This design was run with a modified .lib file in place of the original IHP SG13G2 PDK's. Gate delays, capacitances and power were changed (see the excerpt below), so these are not the results of the original IHP SG13G2. The PDK's .lef, .gds and wire RC files are unchanged.

[config.mk]
export PLATFORM = ihp-sg13g2
export DESIGN_NAME = microcode_ram_arbiter
export DESIGN_NICKNAME = d
export VERILOG_FILES = /design/src/rtl/microcode_pkg.sv /design/src/rtl/microcode_ram_arbiter_rr_pick2.sv /design/src/rtl/microcode_ram_arbiter.sv
export SDC_FILE = /design/constraint.sdc
export NUM_CORES = 1
export LEC_CHECK = 0
export BUFFER_PORTS_ARGS = -buffer_cell sg13g2_buf_2
export CORE_ASPECT_RATIO = 1.75
export CORE_MARGIN = 20
export CORE_UTILIZATION = 45
export DETAILED_ROUTE_END_ITERATION = 12
export GPL_TIMING_DRIVEN = 0
export LIB_FILES = /design/modified/sg13g2_stdcell_typ_1p20V_25C.lib
export MAX_ROUTING_LAYER = Metal4
export PLACE_DENSITY = 0.85
export RECOVER_POWER = 100
export SLEW_MARGIN = 20
export SYNTH_ARGS = -nofsm -noshare
export SYNTH_HDL_FRONTEND = slang
export SYNTH_HIERARCHICAL = 1
export SYNTH_SLANG_ARGS = --single-unit
[constraint.sdc]
create_clock -name clk -period 1.4 [get_ports clk]
set_input_delay 0.28 -clock clk [delete_from_list [all_inputs] [get_ports clk]]
set_output_delay 0.28 -clock clk [all_outputs]
set_load 0.01 [all_outputs]
[src/rtl/microcode_pkg.sv]
// Shared definitions for the microcode RAM arbiter: owner encoding, defaults,
// and the port identifier used by the round-robin pick.
package microcode_pkg;

    localparam logic [1:0] OWN_NONE = 2'b00;
    localparam logic [1:0] OWN_P0   = 2'b01;
    localparam logic [1:0] OWN_P1   = 2'b10;

    localparam int DEF_AW    = 8;
    localparam int DEF_DW    = 32;
    localparam int RAM_DEPTH = 256;

    typedef enum logic {
        PORT0 = 1'b0,
        PORT1 = 1'b1
    } port_e;

    function automatic logic [1:0] port_to_owner(input port_e p);
        return (p == PORT1) ? OWN_P1 : OWN_P0;
    endfunction

endpackage

[src/rtl/microcode_ram_arbiter_rr_pick2.sv]
// Combinational two-way round-robin pick: on a tie the port that did not
// win last time is chosen.
module rr_pick2
    import microcode_pkg::*;
(
    input  logic  i_req0,
    input  logic  i_req1,
    input  port_e i_last,
    output logic  o_valid,
    output port_e o_winner
);

    // Tie goes to the port that was not last served
    always_comb begin
        o_valid  = i_req0 | i_req1;
        o_winner = PORT0;
        if (i_req0 && i_req1) begin
            o_winner = (i_last == PORT0) ? PORT1 : PORT0;
        end else if (i_req1) begin
            o_winner = PORT1;
        end else begin
            o_winner = PORT0;
        end
    end

endmodule

[src/rtl/microcode_ram_arbiter.sv]
// Two-port arbiter in front of a single-port microcode RAM: round-robin with
// optional locked bursts capped at MAX_BURST beats, one access per cycle.
module microcode_ram_arbiter
    import microcode_pkg::*;
#(
    parameter int AW        = DEF_AW,
    parameter int DW        = DEF_DW,
    parameter int MAX_BURST = 4
) (
    input  logic          clk,
    input  logic          RST,
    input  logic          req0,
    input  logic          req1,
    input  logic          lock0,
    input  logic          lock1,
    input  logic          we0,
    input  logic          we1,
    input  logic [AW-1:0] addr0,
    input  logic [AW-1:0] addr1,
    input  logic [DW-1:0] wdata0,
    input  logic [DW-1:0] wdata1,
    output logic          gnt0,
    output logic          gnt1,
    output logic          rvalid0,
    output logic          rvalid1,
    output logic [DW-1:0] rdata,
    output logic [1:0]    owner,
    output logic          ram_en,
    output logic          ram_we,
    output logic [AW-1:0] ram_addr,
    output logic [DW-1:0] ram_wdata,
    input  logic [DW-1:0] ram_rdata
);

    localparam int              BCW       = $clog2(MAX_BURST) + 1;
    localparam logic [BCW-1:0]  BURST_MAX = BCW'(MAX_BURST);

    logic [1:0]     r_owner;
    port_e          r_last;
    logic [BCW-1:0] r_beat_cnt;
    logic           r_rvalid0;
    logic           r_rvalid1;

    logic  w_pick_valid;
    port_e w_pick;
    logic  w_req_own;
    logic  w_lock_own;
    logic  w_cont;
    logic  w_sel_valid;
    port_e w_sel;
    logic  w_lock_sel;

    rr_pick2 u_pick (
        .i_req0   (req0),
        .i_req1   (req1),
        .i_last   (r_last),
        .o_valid  (w_pick_valid),
        .o_winner (w_pick)
    );

    // Winner select: an unexpired locked burst overrides round-robin
    always_comb begin
        w_req_own  = 1'b0;
        w_lock_own = 1'b0;
        case (r_owner)
            OWN_P0: begin
                w_req_own  = req0;
                w_lock_own = lock0;
            end
            OWN_P1: begin
                w_req_own  = req1;
                w_lock_own = lock1;
            end
            default: begin
                w_req_own  = 1'b0;
                w_lock_own = 1'b0;
            end
        endcase
        w_cont = (r_owner != OWN_NONE) && w_req_own && w_lock_own && (r_beat_cnt < BURST_MAX);

        if (RST) begin
            w_sel_valid = 1'b0;
            w_sel       = PORT0;
        end else if (w_cont) begin
            w_sel_valid = 1'b1;
            w_sel       = (r_owner == OWN_P1) ? PORT1 : PORT0;
        end else begin
            w_sel_valid = w_pick_valid;
            w_sel       = w_pick;
        end
    end

    // Grant and RAM request mux; RAM signals are zero when idle
    always_comb begin
        gnt0      = w_sel_valid && (w_sel == PORT0);
        gnt1      = w_sel_valid && (w_sel == PORT1);
        ram_en    = w_sel_valid;
        if (gnt1) begin
            ram_we     = we1;
            ram_addr   = addr1;
            ram_wdata  = wdata1;
            w_lock_sel = lock1;
        end else if (gnt0) begin
            ram_we     = we0;
            ram_addr   = addr0;
            ram_wdata  = wdata0;
            w_lock_sel = lock0;
        end else begin
            ram_we     = 1'b0;
            ram_addr   = {AW{1'b0}};
            ram_wdata  = {DW{1'b0}};
            w_lock_sel = 1'b0;
        end
    end

    // Ownership, round-robin history, burst counter and read-valid pipeline
    always_ff @(posedge clk) begin
        if (RST) begin
            r_owner    <= OWN_NONE;
            r_last     <= PORT1;
            r_beat_cnt <= {BCW{1'b0}};
            r_rvalid0  <= 1'b0;
            r_rvalid1  <= 1'b0;
        end else begin
            r_rvalid0 <= gnt0 & ~we0;
            r_rvalid1 <= gnt1 & ~we1;
            if (w_sel_valid) begin
                r_last     <= w_sel;
                r_beat_cnt <= w_cont ? (r_beat_cnt + {{(BCW-1){1'b0}}, 1'b1}) : {{(BCW-1){1'b0}}, 1'b1};
                r_owner    <= w_lock_sel ? port_to_owner(w_sel) : OWN_NONE;
            end else begin
                r_owner    <= OWN_NONE;
                r_beat_cnt <= {BCW{1'b0}};
            end
        end
    end

    assign owner   = r_owner;
    assign rvalid0 = r_rvalid0;
    assign rvalid1 = r_rvalid1;
    assign rdata   = ram_rdata;

endmodule

[ihp-sg13g2_excerpts/config.mk]
# Some lines of ihp-sg13g2/config.mk
# The design's config.mk overrides what is set with ?=.
export DONT_USE_CELLS += \
sg13g2_lgcp_1 \
sg13g2_sighold \
sg13g2_slgcp_1 \
sg13g2_dfrbp_2
export IO_PLACER_V ?= Metal2
export IO_PLACER_H ?= Metal3
export CORE_MARGIN ?= 17.5
export PLACE_DENSITY ?= 0.65
export MIN_ROUTING_LAYER    ?= Metal2
export MAX_ROUTING_LAYER    ?= Metal5
[ihp-sg13g2_excerpts/tech.lef]
# Some lines of ihp-sg13g2/lef/sg13g2_tech.lef
LAYER Metal2
  TYPE ROUTING ;
  DIRECTION VERTICAL ;
  PITCH 0.48 ;
  WIDTH 0.20 ;
END Metal2
LAYER Metal3
  TYPE ROUTING ;
  DIRECTION HORIZONTAL ;
  PITCH 0.42 ;
  WIDTH 0.20 ;
END Metal3
LAYER Metal4
  TYPE ROUTING ;
  DIRECTION VERTICAL ;
  PITCH 0.48 ;
  WIDTH 0.20 ;
END Metal4
LAYER Metal5
  TYPE ROUTING ;
  DIRECTION HORIZONTAL ;
  PITCH 0.42 ;
  WIDTH 0.20 ;
END Metal5
# Some lines of ihp-sg13g2/lef/sg13g2_stdcell.lef
SITE CoreSite
  CLASS CORE ;
  SIZE 0.48 BY 3.78 ;
END CoreSite
[ihp-sg13g2_excerpts/setRC.tcl]
# Some lines of ihp-sg13g2/setRC.tcl
# Resistance in kohm and capacitance in pF, per um of wire. Final timing uses extracted values instead.
set_layer_rc -layer Metal2 -resistance 2.53519E-03 -capacitance 1.69121E-04
set_layer_rc -layer Metal3 -resistance 1.54329E-03 -capacitance 1.82832E-04
set_layer_rc -layer Metal4 -resistance 6.31424E-04 -capacitance 1.66454E-04
set_layer_rc -layer Metal5 -resistance 6.84051E-04 -capacitance 8.57431E-05
set_wire_rc -signal -resistance 2.07259E-03 -capacitance 1.73072E-04
set_wire_rc -clock -resistance 2.48603E-03 -capacitance 1.44812E-04
[ihp-sg13g2_excerpts/modified/cells.lib]
/* modified .lib (not the original values) */
/* An excerpt, not the whole library; the values are the modified ones that the flow read. Cells:
   for some kinds of gate, the type with the most instances after synthesis of run 1. It also covers
   part of the worst setup path after layout of run 1. Delay tables are given for some arcs of that
   path, cut to the rows and columns near its slews and loads. Where several tables fit an arc's
   edges, the slowest sets its delay; tables that set no delay on this path are left out. Further
   tables are examples, with their first few index points only. Other cells, attributes and tables
   are omitted. */
/* /design/modified/sg13g2_stdcell_typ_1p20V_25C.lib (modified) */
library (sg13g2_stdcell_typ_1p20V_25C) {
  delay_model : table_lookup;
  capacitive_load_unit (1,pf);
  leakage_power_unit : "1pW";
  time_unit : "1ns";
  voltage_unit : "1V";
  nom_voltage : 1.2;
  power_lut_template (POWER_7x7ds1) {
    variable_1 : input_transition_time;
    variable_2 : total_output_net_capacitance;
  }
  lu_table_template (TIMING_DELAY_7x7ds1) {
    variable_1 : input_net_transition;
    variable_2 : total_output_net_capacitance;
  }
  cell (sg13g2_a21oi_1) {
    area : 9.072;
    cell_leakage_power : 161.413;
    pin (Y) {
      direction : "output";
      function : "!((A1*A2)+B1)";
      max_capacitance : 0.3;
      internal_power () {
        related_pin : "B1";
        rise_power (POWER_7x7ds1) {
          index_1 ("0.0186, 0.0966");
          index_2 ("0.001, 0.0234");
          values ( \
            "0.0020284, 0.00243311", \
            "0.00197463, 0.00220801" \
          );
        }
      }
    }
    pin (A1) {
      direction : "input";
      capacitance : 0.00265225;
    }
    pin (A2) {
      direction : "input";
      capacitance : 0.00268355;
    }
    pin (B1) {
      direction : "input";
      capacitance : 0.0025329;
    }
  }
  cell (sg13g2_a22oi_1) {
    area : 10.8486;
    pin (Y) {
      direction : "output";
      function : "!((A1*A2)+(B1*B2))";
      max_capacitance : 0.3;
      timing () {
        related_pin : "B2";
        timing_sense : negative_unate;
        timing_type : combinational;
        when : "(A1 * !A2)";
        cell_fall (TIMING_DELAY_7x7ds1) {
          index_1 ("0.0186, 0.0966, 0.174");
          index_2 ("0.001, 0.0234");
          values ( \
            "0.0231838, 0.0861004", \
            "0.0400997, 0.114181", \
            "0.0496998, 0.138373" \
          );
        }
      }
    }
    pin (A1) {
      direction : "input";
      capacitance : 0.00273118;
    }
    pin (A2) {
      direction : "input";
      capacitance : 0.00272421;
    }
    pin (B1) {
      direction : "input";
      capacitance : 0.00267333;
    }
    pin (B2) {
      direction : "input";
      capacitance : 0.00265354;
    }
  }
  cell (sg13g2_and2_1) {
    area : 9.072;
    cell_leakage_power : 134.858;
    pin (X) {
      direction : "output";
      function : "(A*B)";
      max_capacitance : 0.3;
      timing () {
        related_pin : "A";
        timing_sense : positive_unate;
        timing_type : combinational;
        cell_rise (TIMING_DELAY_7x7ds1) {
          index_1 ("0.0186, 0.0966, 0.174");
          index_2 ("0.001, 0.0234, 0.039");
          values ( \
            "0.0503861, 0.102662, 0.135877", \
            "0.0748503, 0.127866, 0.161023", \
            "0.0909044, 0.144548, 0.177876" \
          );
        }
      }
    }
    pin (A) {
      direction : "input";
      capacitance : 0.00203405;
    }
    pin (B) {
      direction : "input";
      capacitance : 0.0020289;
    }
  }
  cell (sg13g2_buf_1) {
    area : 7.2576;
    cell_leakage_power : 226.15;
    pin (X) {
      direction : "output";
      function : "A";
      max_capacitance : 0.3;
    }
    pin (A) {
      direction : "input";
      capacitance : 0.00174281;
    }
  }
  cell (sg13g2_buf_8) {
    area : 23.5872;
    pin (X) {
      direction : "output";
      function : "A";
      max_capacitance : 2.4;
      timing () {
        related_pin : "A";
        timing_sense : positive_unate;
        timing_type : combinational;
        cell_rise (TIMING_DELAY_7x7ds1) {
          index_1 ("0.0186, 0.0966, 0.174");
          index_2 ("0.001, 0.1872, 0.312");
          values ( \
            "0.0653684, 0.150592, 0.201916", \
            "0.109604, 0.196203, 0.247353", \
            "0.138383, 0.22728, 0.27832" \
          );
        }
      }
    }
    pin (A) {
      direction : "input";
      capacitance : 0.00659565;
    }
  }
  cell (sg13g2_dfrbpq_1) {
    area : 48.9888;
    cell_leakage_power : 724.933;
    pin (Q) {
      direction : "output";
      function : "IQ";
      max_capacitance : 0.3;
    }
    pin (CLK) {
      direction : "input";
      capacitance : 0.0026312;
    }
    pin (D) {
      direction : "input";
      capacitance : 0.00134864;
    }
    pin (RESET_B) {
      direction : "input";
      capacitance : 0.00483233;
    }
    ff (IQ,IQN) {
      clear : "RESET_B'";
      clocked_on : "CLK";
      next_state : "D";
    }
  }
  cell (sg13g2_dfrbpq_2) {
    area : 50.8032;
    pin (Q) {
      direction : "output";
      function : "IQ";
      max_capacitance : 0.6;
      timing () {
        related_pin : "CLK";
        timing_sense : non_unate;
        timing_type : rising_edge;
        cell_rise (TIMING_DELAY_7x7ds1) {
          index_1 ("0.0186, 0.0966");
          index_2 ("0.001, 0.0468");
          values ( \
            "0.128959, 0.184219", \
            "0.157872, 0.213124" \
          );
        }
      }
    }
    pin (CLK) {
      direction : "input";
      capacitance : 0.00264011;
    }
    pin (D) {
      direction : "input";
      capacitance : 0.00135212;
    }
    pin (RESET_B) {
      direction : "input";
      capacitance : 0.00487418;
    }
    ff (IQ,IQN) {
      clear : "RESET_B'";
      clocked_on : "CLK";
      next_state : "D";
    }
  }
  cell (sg13g2_inv_1) {
    area : 5.4432;
    cell_leakage_power : 118.446;
    pin (Y) {
      direction : "output";
      function : "!(A)";
      max_capacitance : 0.3;
      timing () {
        related_pin : "A";
        timing_sense : negative_unate;
        timing_type : combinational;
        cell_rise (TIMING_DELAY_7x7ds1) {
          index_1 ("0.0186, 0.0966");
          index_2 ("0.001, 0.0234, 0.039");
          values ( \
            "0.0160405, 0.0662196, 0.0999469", \
            "0.0310701, 0.0993556, 0.134427" \
          );
        }
      }
    }
    pin (A) {
      direction : "input";
      capacitance : 0.00209324;
    }
  }
  cell (sg13g2_mux2_1) {
    area : 18.144;
    cell_leakage_power : 285.753;
    pin (X) {
      direction : "output";
      function : "(!S*A0)+(S*A1)";
      max_capacitance : 0.3;
      timing () {
        related_pin : "S";
        timing_sense : negative_unate;
        timing_type : combinational;
        when : "(A0 * !A1)";
        cell_rise (TIMING_DELAY_7x7ds1) {
          index_1 ("0.0186, 0.0966");
          index_2 ("0.001, 0.0234, 0.039");
          values ( \
            "0.127118, 0.203284, 0.251336", \
            "0.163749, 0.24003, 0.288097" \
          );
        }
      }
      internal_power () {
        related_pin : "S";
        rise_power (POWER_7x7ds1) {
          index_1 ("0.0186, 0.0966, 0.174");
          index_2 ("0.001, 0.0234, 0.039");
          values ( \
            "0.00735218, 0.00766047, 0.00768274", \
            "0.0072782, 0.00757085, 0.00761816", \
            "0.00725293, 0.00748823, 0.00753813" \
          );
        }
      }
    }
    pin (A0) {
      direction : "input";
      capacitance : 0.00197419;
    }
    pin (A1) {
      direction : "input";
      capacitance : 0.00204807;
    }
    pin (S) {
      direction : "input";
      capacitance : 0.00358572;
    }
  }
  cell (sg13g2_nand2_1) {
    area : 7.2576;
    cell_leakage_power : 111.306;
    pin (Y) {
      direction : "output";
      function : "!(A*B)";
      max_capacitance : 0.3;
      timing () {
        related_pin : "A";
        timing_sense : negative_unate;
        timing_type : combinational;
        cell_rise (TIMING_DELAY_7x7ds1) {
          index_1 ("0.0186, 0.0966");
          index_2 ("0.001, 0.0234, 0.039");
          values ( \
            "0.0231724, 0.0885975, 0.132698", \
            "0.0445797, 0.132103, 0.177777" \
          );
        }
      }
      internal_power () {
        related_pin : "B";
        rise_power (POWER_7x7ds1) {
          index_1 ("0.0186, 0.0966");
          index_2 ("0.001, 0.0234");
          values ( \
            "0.00149616, 0.00160932", \
            "0.00137915, 0.00150491" \
          );
        }
      }
    }
    pin (A) {
      direction : "input";
      capacitance : 0.00210673;
    }
    pin (B) {
      direction : "input";
      capacitance : 0.00217403;
    }
  }
  cell (sg13g2_nor2b_1) {
    area : 9.072;
    cell_leakage_power : 263.121;
    pin (Y) {
      direction : "output";
      function : "!(A+!B_N)";
      max_capacitance : 0.3;
    }
    pin (A) {
      direction : "input";
      capacitance : 0.00271884;
    }
    pin (B_N) {
      direction : "input";
      capacitance : 0.00210731;
    }
  }
  cell (sg13g2_nor2b_2) {
    area : 12.7008;
    pin (Y) {
      direction : "output";
      function : "!(A+!B_N)";
      max_capacitance : 0.6;
      timing () {
        related_pin : "B_N";
        timing_sense : positive_unate;
        timing_type : combinational;
        cell_rise (TIMING_DELAY_7x7ds1) {
          index_1 ("0.0186, 0.0966");
          index_2 ("0.001, 0.0468");
          values ( \
            "0.0526334, 0.143368", \
            "0.0781113, 0.168925" \
          );
        }
      }
    }
    pin (A) {
      direction : "input";
      capacitance : 0.00527463;
    }
    pin (B_N) {
      direction : "input";
      capacitance : 0.00249284;
    }
  }
  cell (sg13g2_o21ai_1) {
    area : 9.072;
    cell_leakage_power : 154.501;
    pin (Y) {
      direction : "output";
      function : "!((A1+A2)*B1)";
      max_capacitance : 0.3;
      timing () {
        related_pin : "A1";
        timing_sense : negative_unate;
        timing_type : combinational;
        cell_rise (TIMING_DELAY_7x7ds1) {
          index_1 ("0.0186, 0.0966, 0.174");
          index_2 ("0.001, 0.0234");
          values ( \
            "0.0681783, 0.2281", \
            "0.0972553, 0.261153", \
            "0.116162, 0.28944" \
          );
        }
      }
    }
    pin (A1) {
      direction : "input";
      capacitance : 0.00289953;
    }
    pin (A2) {
      direction : "input";
      capacitance : 0.00287292;
    }
    pin (B1) {
      direction : "input";
      capacitance : 0.00276028;
    }
  }
  cell (sg13g2_or2_1) {
    area : 9.072;
    cell_leakage_power : 236.684;
    pin (X) {
      direction : "output";
      function : "(A+B)";
      max_capacitance : 0.3;
      timing () {
        related_pin : "B";
        timing_sense : positive_unate;
        timing_type : combinational;
        cell_fall (TIMING_DELAY_7x7ds1) {
          index_1 ("0.0186, 0.0966");
          index_2 ("0.001, 0.0234, 0.039");
          values ( \
            "0.0903171, 0.158335, 0.195984", \
            "0.123876, 0.192802, 0.230792" \
          );
        }
      }
    }
    pin (A) {
      direction : "input";
      capacitance : 0.00162938;
    }
    pin (B) {
      direction : "input";
      capacitance : 0.0015161;
    }
  }
  cell (sg13g2_tiehi) {
    area : 7.2576;
    cell_leakage_power : 113.81;
    pin (L_HI) {
      direction : "output";
      function : "1";
    }
  }
  cell (sg13g2_xnor2_1) {
    area : 14.5152;
    cell_leakage_power : 192.819;
    pin (Y) {
      direction : "output";
      function : "!(A^B)";
      max_capacitance : 0.3;
      timing () {
        related_pin : "A";
        timing_sense : non_unate;
        timing_type : combinational;
        cell_rise (TIMING_DELAY_7x7ds1) {
          index_1 ("0.0186, 0.0966, 0.174");
          index_2 ("0.001, 0.0234");
          values ( \
            "0.0592917, 0.203192", \
            "0.0893122, 0.238255", \
            "0.107961, 0.26854" \
          );
        }
      }
    }
    pin (A) {
      direction : "input";
      capacitance : 0.00545314;
    }
    pin (B) {
      direction : "input";
      capacitance : 0.00493566;
    }
  }
}
(results with the modified .lib)
; ---- The excerpt's cells in the synthesized netlist of run 1
[synth_cells_by_type]
columns = lib_cell, n, area_um2
row1 = nand2_1, 125, 907.2
row2 = a21oi_1, 88, 798.3
row3 = buf_1, 61, 442.7
row4 = mux2_1, 42, 762.0
row5 = dfrbpq_1, 8, 391.9
row6 = nor2b_1, 5, 45.4
row7 = inv_1, 5, 27.2
row8 = and2_1, 3, 27.2
row9 = buf_8, 2, 47.2
row10 = or2_1, 2, 18.1
row11 = xnor2_1, 1, 14.5
row12 = nor2b_2, 1, 12.7
row13 = a22oi_1, 1, 10.8
row14 = o21ai_1, 1, 9.1
row15 = tiehi, 1, 7.3
row16 = other types (7), 57, 665.9
row17 = all cells, 403, 4187.6

; ---- Worst setup path after layout of run 1, arc by arc
; Loads are pin plus wire capacitance. Wire resistance can move a delay away from a plain table lookup.
[layout_path_start]
kind = register to output
launch_clock_arrival_ns = 0.1911
[layout_path_arcs]
columns = lib_cell, pins, edge_in_out, wire_delay_in_ns, in_slew_ns, fanout, load_cap_pF, arc_delay_ns
row1 = dfrbpq_2, CLK->Q, rise->rise, 0.0000, 0.0412, 4, 0.0145, 0.1536
row2 = nor2b_2, B_N->Y, rise->rise, 0.0001, 0.0329, 7, 0.0376, 0.1294
row3 = a22oi_1, B2->Y, rise->fall, 0.0004, 0.1138, 2, 0.0072, 0.0636
row4 = or2_1, B->X, fall->fall, 0.0000, 0.0538, 1, 0.0074, 0.1250
row5 = buf_8, A->X, fall->fall, 0.0001, 0.0418, 5, 0.0741, 0.1164
row6 = buf_16, A->X, fall->fall, 0.0008, 0.0497, 2, 0.0316, 0.0974
row7 = buf_16, A->X, fall->fall, 0.0004, 0.0266, 8, 0.0436, 0.0870
row8 = mux2_1, S->X, fall->rise, 0.0009, 0.0281, 1, 0.0110, 0.1654
row9 = buf_8, A->X, rise->rise, 0.0002, 0.0659, 1, 0.0185, 0.1002
[layout_path_end]
arrival_ns = 1.2324
required_time_ns = 1.1200
setup_slack_ns = -0.1124

(results with the modified .lib)
==> results of run 1 <==
[registers in the layout, summed over array words and instances, names as in the netlist]
| register | cells |
|---|---|
| rvalid1 | 1 |
| rvalid0 | 1 |
| r_last | 1 |
| r_beat_cnt | 3 |
| owner | 2 |
[power by group through the flow]
stage | Combinational [uW] | Sequential (uW) | Clock (uW)
5_1_grt | 701 | 249 | 128
3_5_place_dp | 541 | 251 | 0
4_1_cts | 622 | 249 | 120
2_1_floorplan | 279 | 251 | 0
6_report | 647 | 249 | 120
3_3_place_gp | 505 | 251 | 0
[what timing repair did]
item	CTS	global route
setup buffers	15	4
resized for setup	75	28
setup endpoints to repair	44	44
pin swaps	3	5
hold endpoints to repair	0	0
[through the flow]
| step | cell area (um^2) | total power, uW |
|---|---|---|
| after floorplan | 4240 | 530 |
| after global placement | 5740 | 756 |
| after detailed placement | 5960 | 792 |
| after CTS | 6590 | 991 |
| after global routing | 6730 | 1080 |
| final | 6730 | 1020 |
[cell type report]
cell class | instances | area (um^2)
multi-input combinational | 322 | 3120
timing repair buffer | 214 | 2390
fill | 490 | 2310
buffer | 63 | 702
sequential | 8 | 394
tie | 8 | 58.1
clock buffer | 3 | 43.5
inverter | 5 | 29.0
[synth_stat cells, drive strengths merged (2+ instances only)]
library cell  number
nor4               2
a21oi             88
nor2               5
dfrbpq             8
nand2b            43
nor2b              6
nand2            125
buf               67
mux2              42
or2                2
and2               3
inv                5
[critical path, delay by kind of cell (launching register included)]
kind | cells | cell delay, ps
AO/OA/AOI/OAI | 1 | 60
flip-flops | 1 | 150
multiplexers | 1 | 170
AND/OR/NAND/NOR | 2 | 260
buffers and inverters | 4 | 410
[layer usage]
metal,track usage,wire length (um),part of all wire,vias up
Metal2,0.332,9120,0.55,1587
Metal1,-,-,-,1725
Metal3,0.134,6000,0.36,228
Metal4,0.00950,1520,0.091,0
Metal5,-,0,0,-
[layout by cell type (no fill, tap or decap), drive strengths merged]
cell type,count
a21oi,88
a221oi,1
a22oi,1
and2,3
and3,1
buf,280
dfrbpq,8
inv,5
mux2,42
nand2,125
nand2b,43
nand3,1
nor2,5
nor2b,6
nor4,2
o21ai,1
or2,2
tiehi,8
xnor2,1
[logic make-up (layout without fill, tap and decap cells)]
kind of cell           Yosys count  count (layout)  share of synthesized area
other                            1               8                    0.00173
buffers and inverters           72             285                      0.167
AND/OR/NAND/NOR                188             188                      0.354
XOR/XNOR                         1               1                    0.00347
multiplexers                    42              42                      0.182
AO/OA/AOI/OAI                   91              91                      0.199
flip-flops                       8               8                     0.0936
[worst paths after layout]
kind                                       to           from  slack [ps]  depth (start not counted)
worst min-delay path                  rvalid0            we0         210                          2
worst max-delay path              ram_addr[3]       owner[1]        -110                          8
worst max register to register        rvalid0       owner[1]         380                          8
worst min register to register  r_beat_cnt[2]  r_beat_cnt[1]         240                          2
==> results.tsv, run 1 <==
metric	value	unit
num_rows	33	
p_switching	349	uW
clock_latency	190	ps
drv_fanout	0	
dp.cells	606	
yosys_warnings	4	
grt_start_max_net_pins	9	
grt_pass1_vias	3235	
whs	214	ps
die_h	168	um
fin_tns_setup	-3420	ps
status	finished with violations	
place_ws	-467	ps
max_stage_delay	170	ps
antennaDiodeCount	0	
dp_hpwl	13.7	mm
die_area	18900	um^2
die_w	113	um
fin_crit	1510	ps
via_per_inst	5.68	
finalHoldViolCount	0	
final_core_util	0.745	
overflow	0	
crit_type	register to output pin	
switching_share	0.343	
synth_area_per_cell	10.4	um^2
nets	745	
cts_sinks	8	
finalWorstSetupSlack	-112	ps
synth_area	4190	um^2
pin_count	200	
detail_route.iter0.violations	222	
ys_types	22	
initial_core_util	0.463	
cts_buffers	3	
cts_tree	done	
hp-class	input port to register	
crit_path_top_delay_cell	mux2_1	
syn_inst	403	
port_buffers	166	
grt_pass1_wl	23.5	mm
fin_cells	623	
cts_hold_buf	0	
drt-total-wl	16.6	mm
seq_area_frac_synth	0.0936	
routedWlPerCell	26.7	um
synth_ff_type	dfrbpq_1	
htreeDepth	1	
worstMarginPinSlew	182	ps
synth_area_leaders	nand2_1, a21oi_1, mux2_1	
synth_top_area_cell	nand2_1	
drc	0	
p_seq_frac	0.245	
grt_setup_unrepaired	true	
setup_viol	41	
vdd_drop_max	2610	uV
failed_checks	setup timing	
drive_gt1_frac	0.305	
pwr-share-clk	0.118	
power.leakage	0.369	uW
max_slew_margin	0.927	
ys_ff_latch	8	
yosysTopAreaCellShare	0.217	
timing.final.crit_share	1.08	
drt_pass1_iterations	4	
core_region_area	9040	um^2
skew	0.569	ps
vias	3540	
root_buffer	buf_4	
path_cells	nor2b_2 -> a22oi_1 -> or2_1 -> buf_8 -> buf_16 -> buf_16 -> mux2_1 -> buf_8	
startpoint_type	register	
p_comb_frac	0.637	
gp_congestion	0.742	
antenna_found_initial	0	
ant_nets	0	
cp.required	1120	ps
powerDensity	151	nW/um^2
cp_data_arrival_time	1230	ps
clk_path_buf_depth	2	
critPathCaptureType	output pin	
slew_violations	0	
path_clk_slew	40	ps
maxCapViolCount	0	
cp_max_fo	8	
taps	0	
max_freq	0.661	GHz
grt_usage	0.157	
p_int	667	uW
area_growth	60.7	%
(Power assumes the default switching activity.)
==> inputs of run 2 (changes only) <==
PLACE_DENSITY = not set   (was 0.85)
PLACE_DENSITY_LB_ADDON = 0.08   (was not set)
(results with the modified .lib)
==> run 2 against run 1 <==
The flow still finishes with violations (setup timing). Register-to-register slack worse by 20 ps. Combinational power is 2% higher. Design area is 1.9% higher. Critical path type unchanged. Largest cell class is now non-clock buffers. Largest power group unchanged. Highest routed layer unchanged.
==> results.tsv, run 2 (synthesized netlist as in run 1, its figures left out) <==
metric	value	unit
port_buffers	166	
wl_metal3	5.78	mm
status	finished with violations	
r2r_start	r_last	
timing.final.crit_share	1.06	
reg2reg_slack	360	ps
pwr-share-clk	0.121	
hold_end	rvalid1	
ant_nets	0	
largest-register	r_beat_cnt	
path_clk_slew	50	ps
clock_latency	190	ps
drt-total-wl	16.1	mm
cts_hold_buf	0	
vdd_drop_max	3930	uV
rr_worst_depth	10	
hp-class	input port to register	
core_region_area	9040	um^2
antenna_found_initial	0	
finalWorstSetupSlack	-83.3	ps
detail_route.iter0.violations	222	
grt_pass1_wl	23.5	mm
htreeDepth	1	
cp.required	1120	ps
dp_hpwl	13.1	mm
initial_core_util	0.463	
layout.cells.most_common_list	buf_2, nand2_1, buf_1	
die_w	113	um
switching_share	0.338	
path_cells	buf_1 -> nor2b_2 -> a22oi_1 -> or2_1 -> buf_8 -> buf_16 -> buf_16 -> mux2_1 -> buf_8	
powerDensity	151	nW/um^2
die_area	18900	um^2
drv_fanout	0	
p_comb_frac	0.639	
critPathCaptureType	output pin	
whs	200	ps
drc	0	
crit_type	register to output pin	
grt_setup_unrepaired	true	
max_freq	0.674	GHz
cp_data_arrival_time	1200	ps
finalHoldViolCount	0	
p_int	686	uW
die_h	168	um
grt_start_max_net_pins	9	
critPathBufInv	5	
grt_usage	0.156	
taps	0	
setup_viol	39	
largest_reg_flops	3	
skew	5.15	ps
drive_gt1_frac	0.310	
cts_buffers	3	
max_slew_margin	0.922	
cp_max_fo	8	
p_switching	350	uW
power.leakage	0.359	uW
metal4_length	936	um
num_rows	33	
cts_tree	done	
critPathTopFamily	buffers and inverters	
antennaDiodeCount	0	
grt_pass1_vias	3290	
clk_path_buf_depth	2	
fin_crit	1480	ps
via_per_inst	5.42	
root_buffer	buf_4	
wl_metal2	9.38	mm
routedWlPerCell	25.6	um
p_seq_frac	0.240	
max_stage_delay	160	ps
hold_depth	2	
drt_pass1_iterations	4	
area_growth	63.8	%
final_common_cell	buf_2	
pin_count	200	
startpoint_type	register	
rr_endpoint	rvalid0	
vias	3417	
overflow	0	
gp_congestion	0.682	
worstMarginPinSlew	197	ps
crit_path_top_delay_cell	mux2_1	
failed_checks	setup timing	
nets	752	
cts_sinks	8	
maxCapViolCount	0	
place_ws	-465	ps
worstHoldStart	we1	
slew_violations	0	
==> run 2: cell count changes in the layout (fill, tap and decap cells not counted), sizes merged <==
cell,change
buf,+7
==> run 2: per-layer routing <==
metal	GRT usage	vias up	part of all wire
Metal1	-	1743	-
Metal2	0.333	1510	0.58
Metal3	0.137	164	0.36
Metal4	0.00200	0	0.058
Metal5	-	-	0
==> run 2: metrics by stage <==
step / std cells / setup TNS, ps / power (uW) / utilization / instance area (um^2)
global route: 630 / -4910 / 1110 / 0.759 / 6860
finish: 630 / -2630 / 1040 / 0.759 / 6860
floorplan: 410 / 0 / 530 / - / 4240
CTS: 627 / -1830 / 1000 / 0.737 / 6670
detailed placement: 606 / -17450 / 789 / 0.659 / 5960
global placement: 576 / -9020 / 758 / 0.635 / 5740
==> run 2: layout make-up <==
class | count | area [um^2]
multi-input cells | 322 | 3120
repair buffers | 221 | 2410
fillers | 478 | 2180
plain buffers | 63 | 804
flip-flops and latches | 8 | 394
tie cells | 8 | 58.1
clock buffers | 3 | 43.5
inverters | 5 | 32.7
==> run 2: power by group through the flow <==
stage          logic [uW]  registers (uW)  clock network [uW]
2_1_floorplan         279             251                   0
3_3_place_gp          507             251                   0
3_5_place_dp          538             251                   0
4_1_cts               626             249                 125
5_1_grt               720             249                 140
6_report              662             249                 125
==> run 2: repair_timing <==
| item | 4_1_cts | 5_1_grt |
|---|---|---|
| setup buffers | 22 | 7 |
| gates resized for setup | 88 | 22 |
| cloned | 0 | 0 |
| setup endpoints to repair | 44 | 44 |
| pin swaps | 7 | 6 |
==> run 2: how the worst max path moves through the flow <==
| stage | start | to | slack [ps] | cells past startpoint |
|---|---|---|---|---|
| after floorplan | req1 | ram_addr[0] | 210 | 6 |
| after global placement | req1 | ram_wdata[17] | -260 | 9 |
| final | owner[1] | ram_wdata[4] | -80 | 9 |
| after detailed placement | req1 | ram_wdata[19] | -460 | 11 |
| after CTS | owner[1] | ram_wdata[4] | -60 | 8 |
| after global routing | owner[1] | ram_wdata[19] | -140 | 9 |
==> inputs of run 3 (changes only) <==
BUFFER_PORTS_ARGS = not set   (was -buffer_cell sg13g2_buf_2)
CORE_UTILIZATION = 49   (was 45)
DONT_BUFFER_PORTS = 1   (was not set)
GPL_ROUTABILITY_DRIVEN = 0   (was not set)
(results with the modified .lib)
==> run 3 against run 2 <==
The run still ends with setup timing unresolved. Worst hold slack lost 76 ps. Global-route usage shrank 0.47 points. Sequential cell count is the same. Register-to-register slack gained 20 ps. Via count shrank 18%. Clock skew shrank 1.3 ps. Sequential share of layout area grew 2.3 points. Critical path type unchanged. Largest power group unchanged. Highest routed layer unchanged.
==> results.tsv, run 3 (synthesized netlist as in run 1, its figures left out) <==
metric	value	unit
status	finished with violations	
failed_checks	setup timing	
clock_latency	190	ps
antennaDiodeCount	0	
drv_fanout	0	
placed_area	4460	um^2
cp_data_arrival_time	1170	ps
finalWorstSetupSlack	-47.2	ps
max_freq	0.691	GHz
drive_gt1_frac	0.125	
htreeDepth	1	
path_clk_slew	40	ps
dp_hpwl	12.3	mm
maxCapViolCount	0	
grt_usage	0.151	
cp.required	1120	ps
drt-total-wl	14.3	mm
max_slew_margin	0.927	
layout.cells.most_common_list	nand2_1, a21oi_1, buf_1	
detail_route.iter0.violations	137	
vdd_drop_max	4840	uV
startpoint_type	register	
die_w	110	um
powerDensity	162	nW/um^2
pin_count	200	
antenna_found_initial	0	
largest-register	r_beat_cnt	
clk_path_buf_depth	2	
fin_crit	1450	ps
cts_hold_buf	0	
die_area	17800	um^2
rr_worst_depth	9	
nets	578	
die_h	162	um
routedWlPerCell	31.4	um
via_per_inst	6.15	
setup_viol	36	
grt_pass1_vias	2663	
ant_nets	0	
finalInstanceArea	4930	um^2
initial_core_util	0.513	
core_region_area	8160	um^2
cp_max_fo	8	
timing.final.crit_share	1.03	
port_buffers	0	
taps	0	
drt_pass1_iterations	4	
hp-class	input port to register	
drc	0	
grt_pass1_wl	21.0	mm
cts_buffers	3	
power.leakage	0.416	uW
num-fill-cells	503	
cts_sinks	8	
skew	3.81	ps
vias	2806	
cts_tree	done	
grt_start_max_net_pins	9	
largest_reg_flops	3	
finalHoldViolCount	0	
critPathCaptureType	output pin	
worstMarginPinSlew	183	ps
slew_violations	0	
grt_setup_unrepaired	true	
crit_type	register to output pin	
fin_tns_setup	-1290	ps
area_growth	17.7	%
dp.cells	440	
overflow	0	
place_ws	-336	ps
fin_cells	456	
root_buffer	buf_4	
num_rows	31	
final_core_util	0.604	
final_common_cell	nand2_1	
hold_depth	1	
## run 3: per-stage QoR
stage,total power (uW),hold WS (ps)
detailed placement,631,222
finish,799,124
global route,854,116
CTS,789,122
floorplan,530,204
global placement,605,221
## run 3: worst paths after layout
path | from | end | slack (ps)
setup / recovery | owner[1] | ram_addr[2] | -50
hold / removal | we1 | rvalid1 | 120
setup reg to reg | r_last | owner[0] | 380
hold reg to reg | r_beat_cnt[1] | r_beat_cnt[2] | 230
## run 3: where the power goes
part | internal, uW | switching, uW
sequential | 245 | 6.14
combinational | 199 | 226
clock | 70.4 | 51.5
total | 515 | 283
## run 3: final cells by class
class	instances	area (um^2)	area share
Buffer	64	680	0.138
Clock buffer	3	43.5	0.00883
Inverter	5	29.0	0.00589
Multi-Input combinational cell	322	3120	0.633
Sequential cell	8	396	0.0802
Tie cell	8	58.1	0.0118
Timing Repair Buffer	46	604	0.123
## run 3: timing repair
action	in CTS	in global routing
pin swaps	3	4
gates resized for setup	58	16
setup buffers	12	4
hold endpoints to repair	0	0
endpoints found under the setup margin	44	43
## run 3: metal layers
layer   routed length [um]  track usage
Metal4                 771            0
Metal5                   0            -
Metal2                8020        0.318
Metal3                5510        0.139
## run 3: critical path: stages, from the launching register on
cell and delay, ps:
dfrbpq_2 170, nor2b_2 140, a22oi_1 60, or2_1 120, buf_8 120, buf_16 100, buf_16 90, mux2_1 190
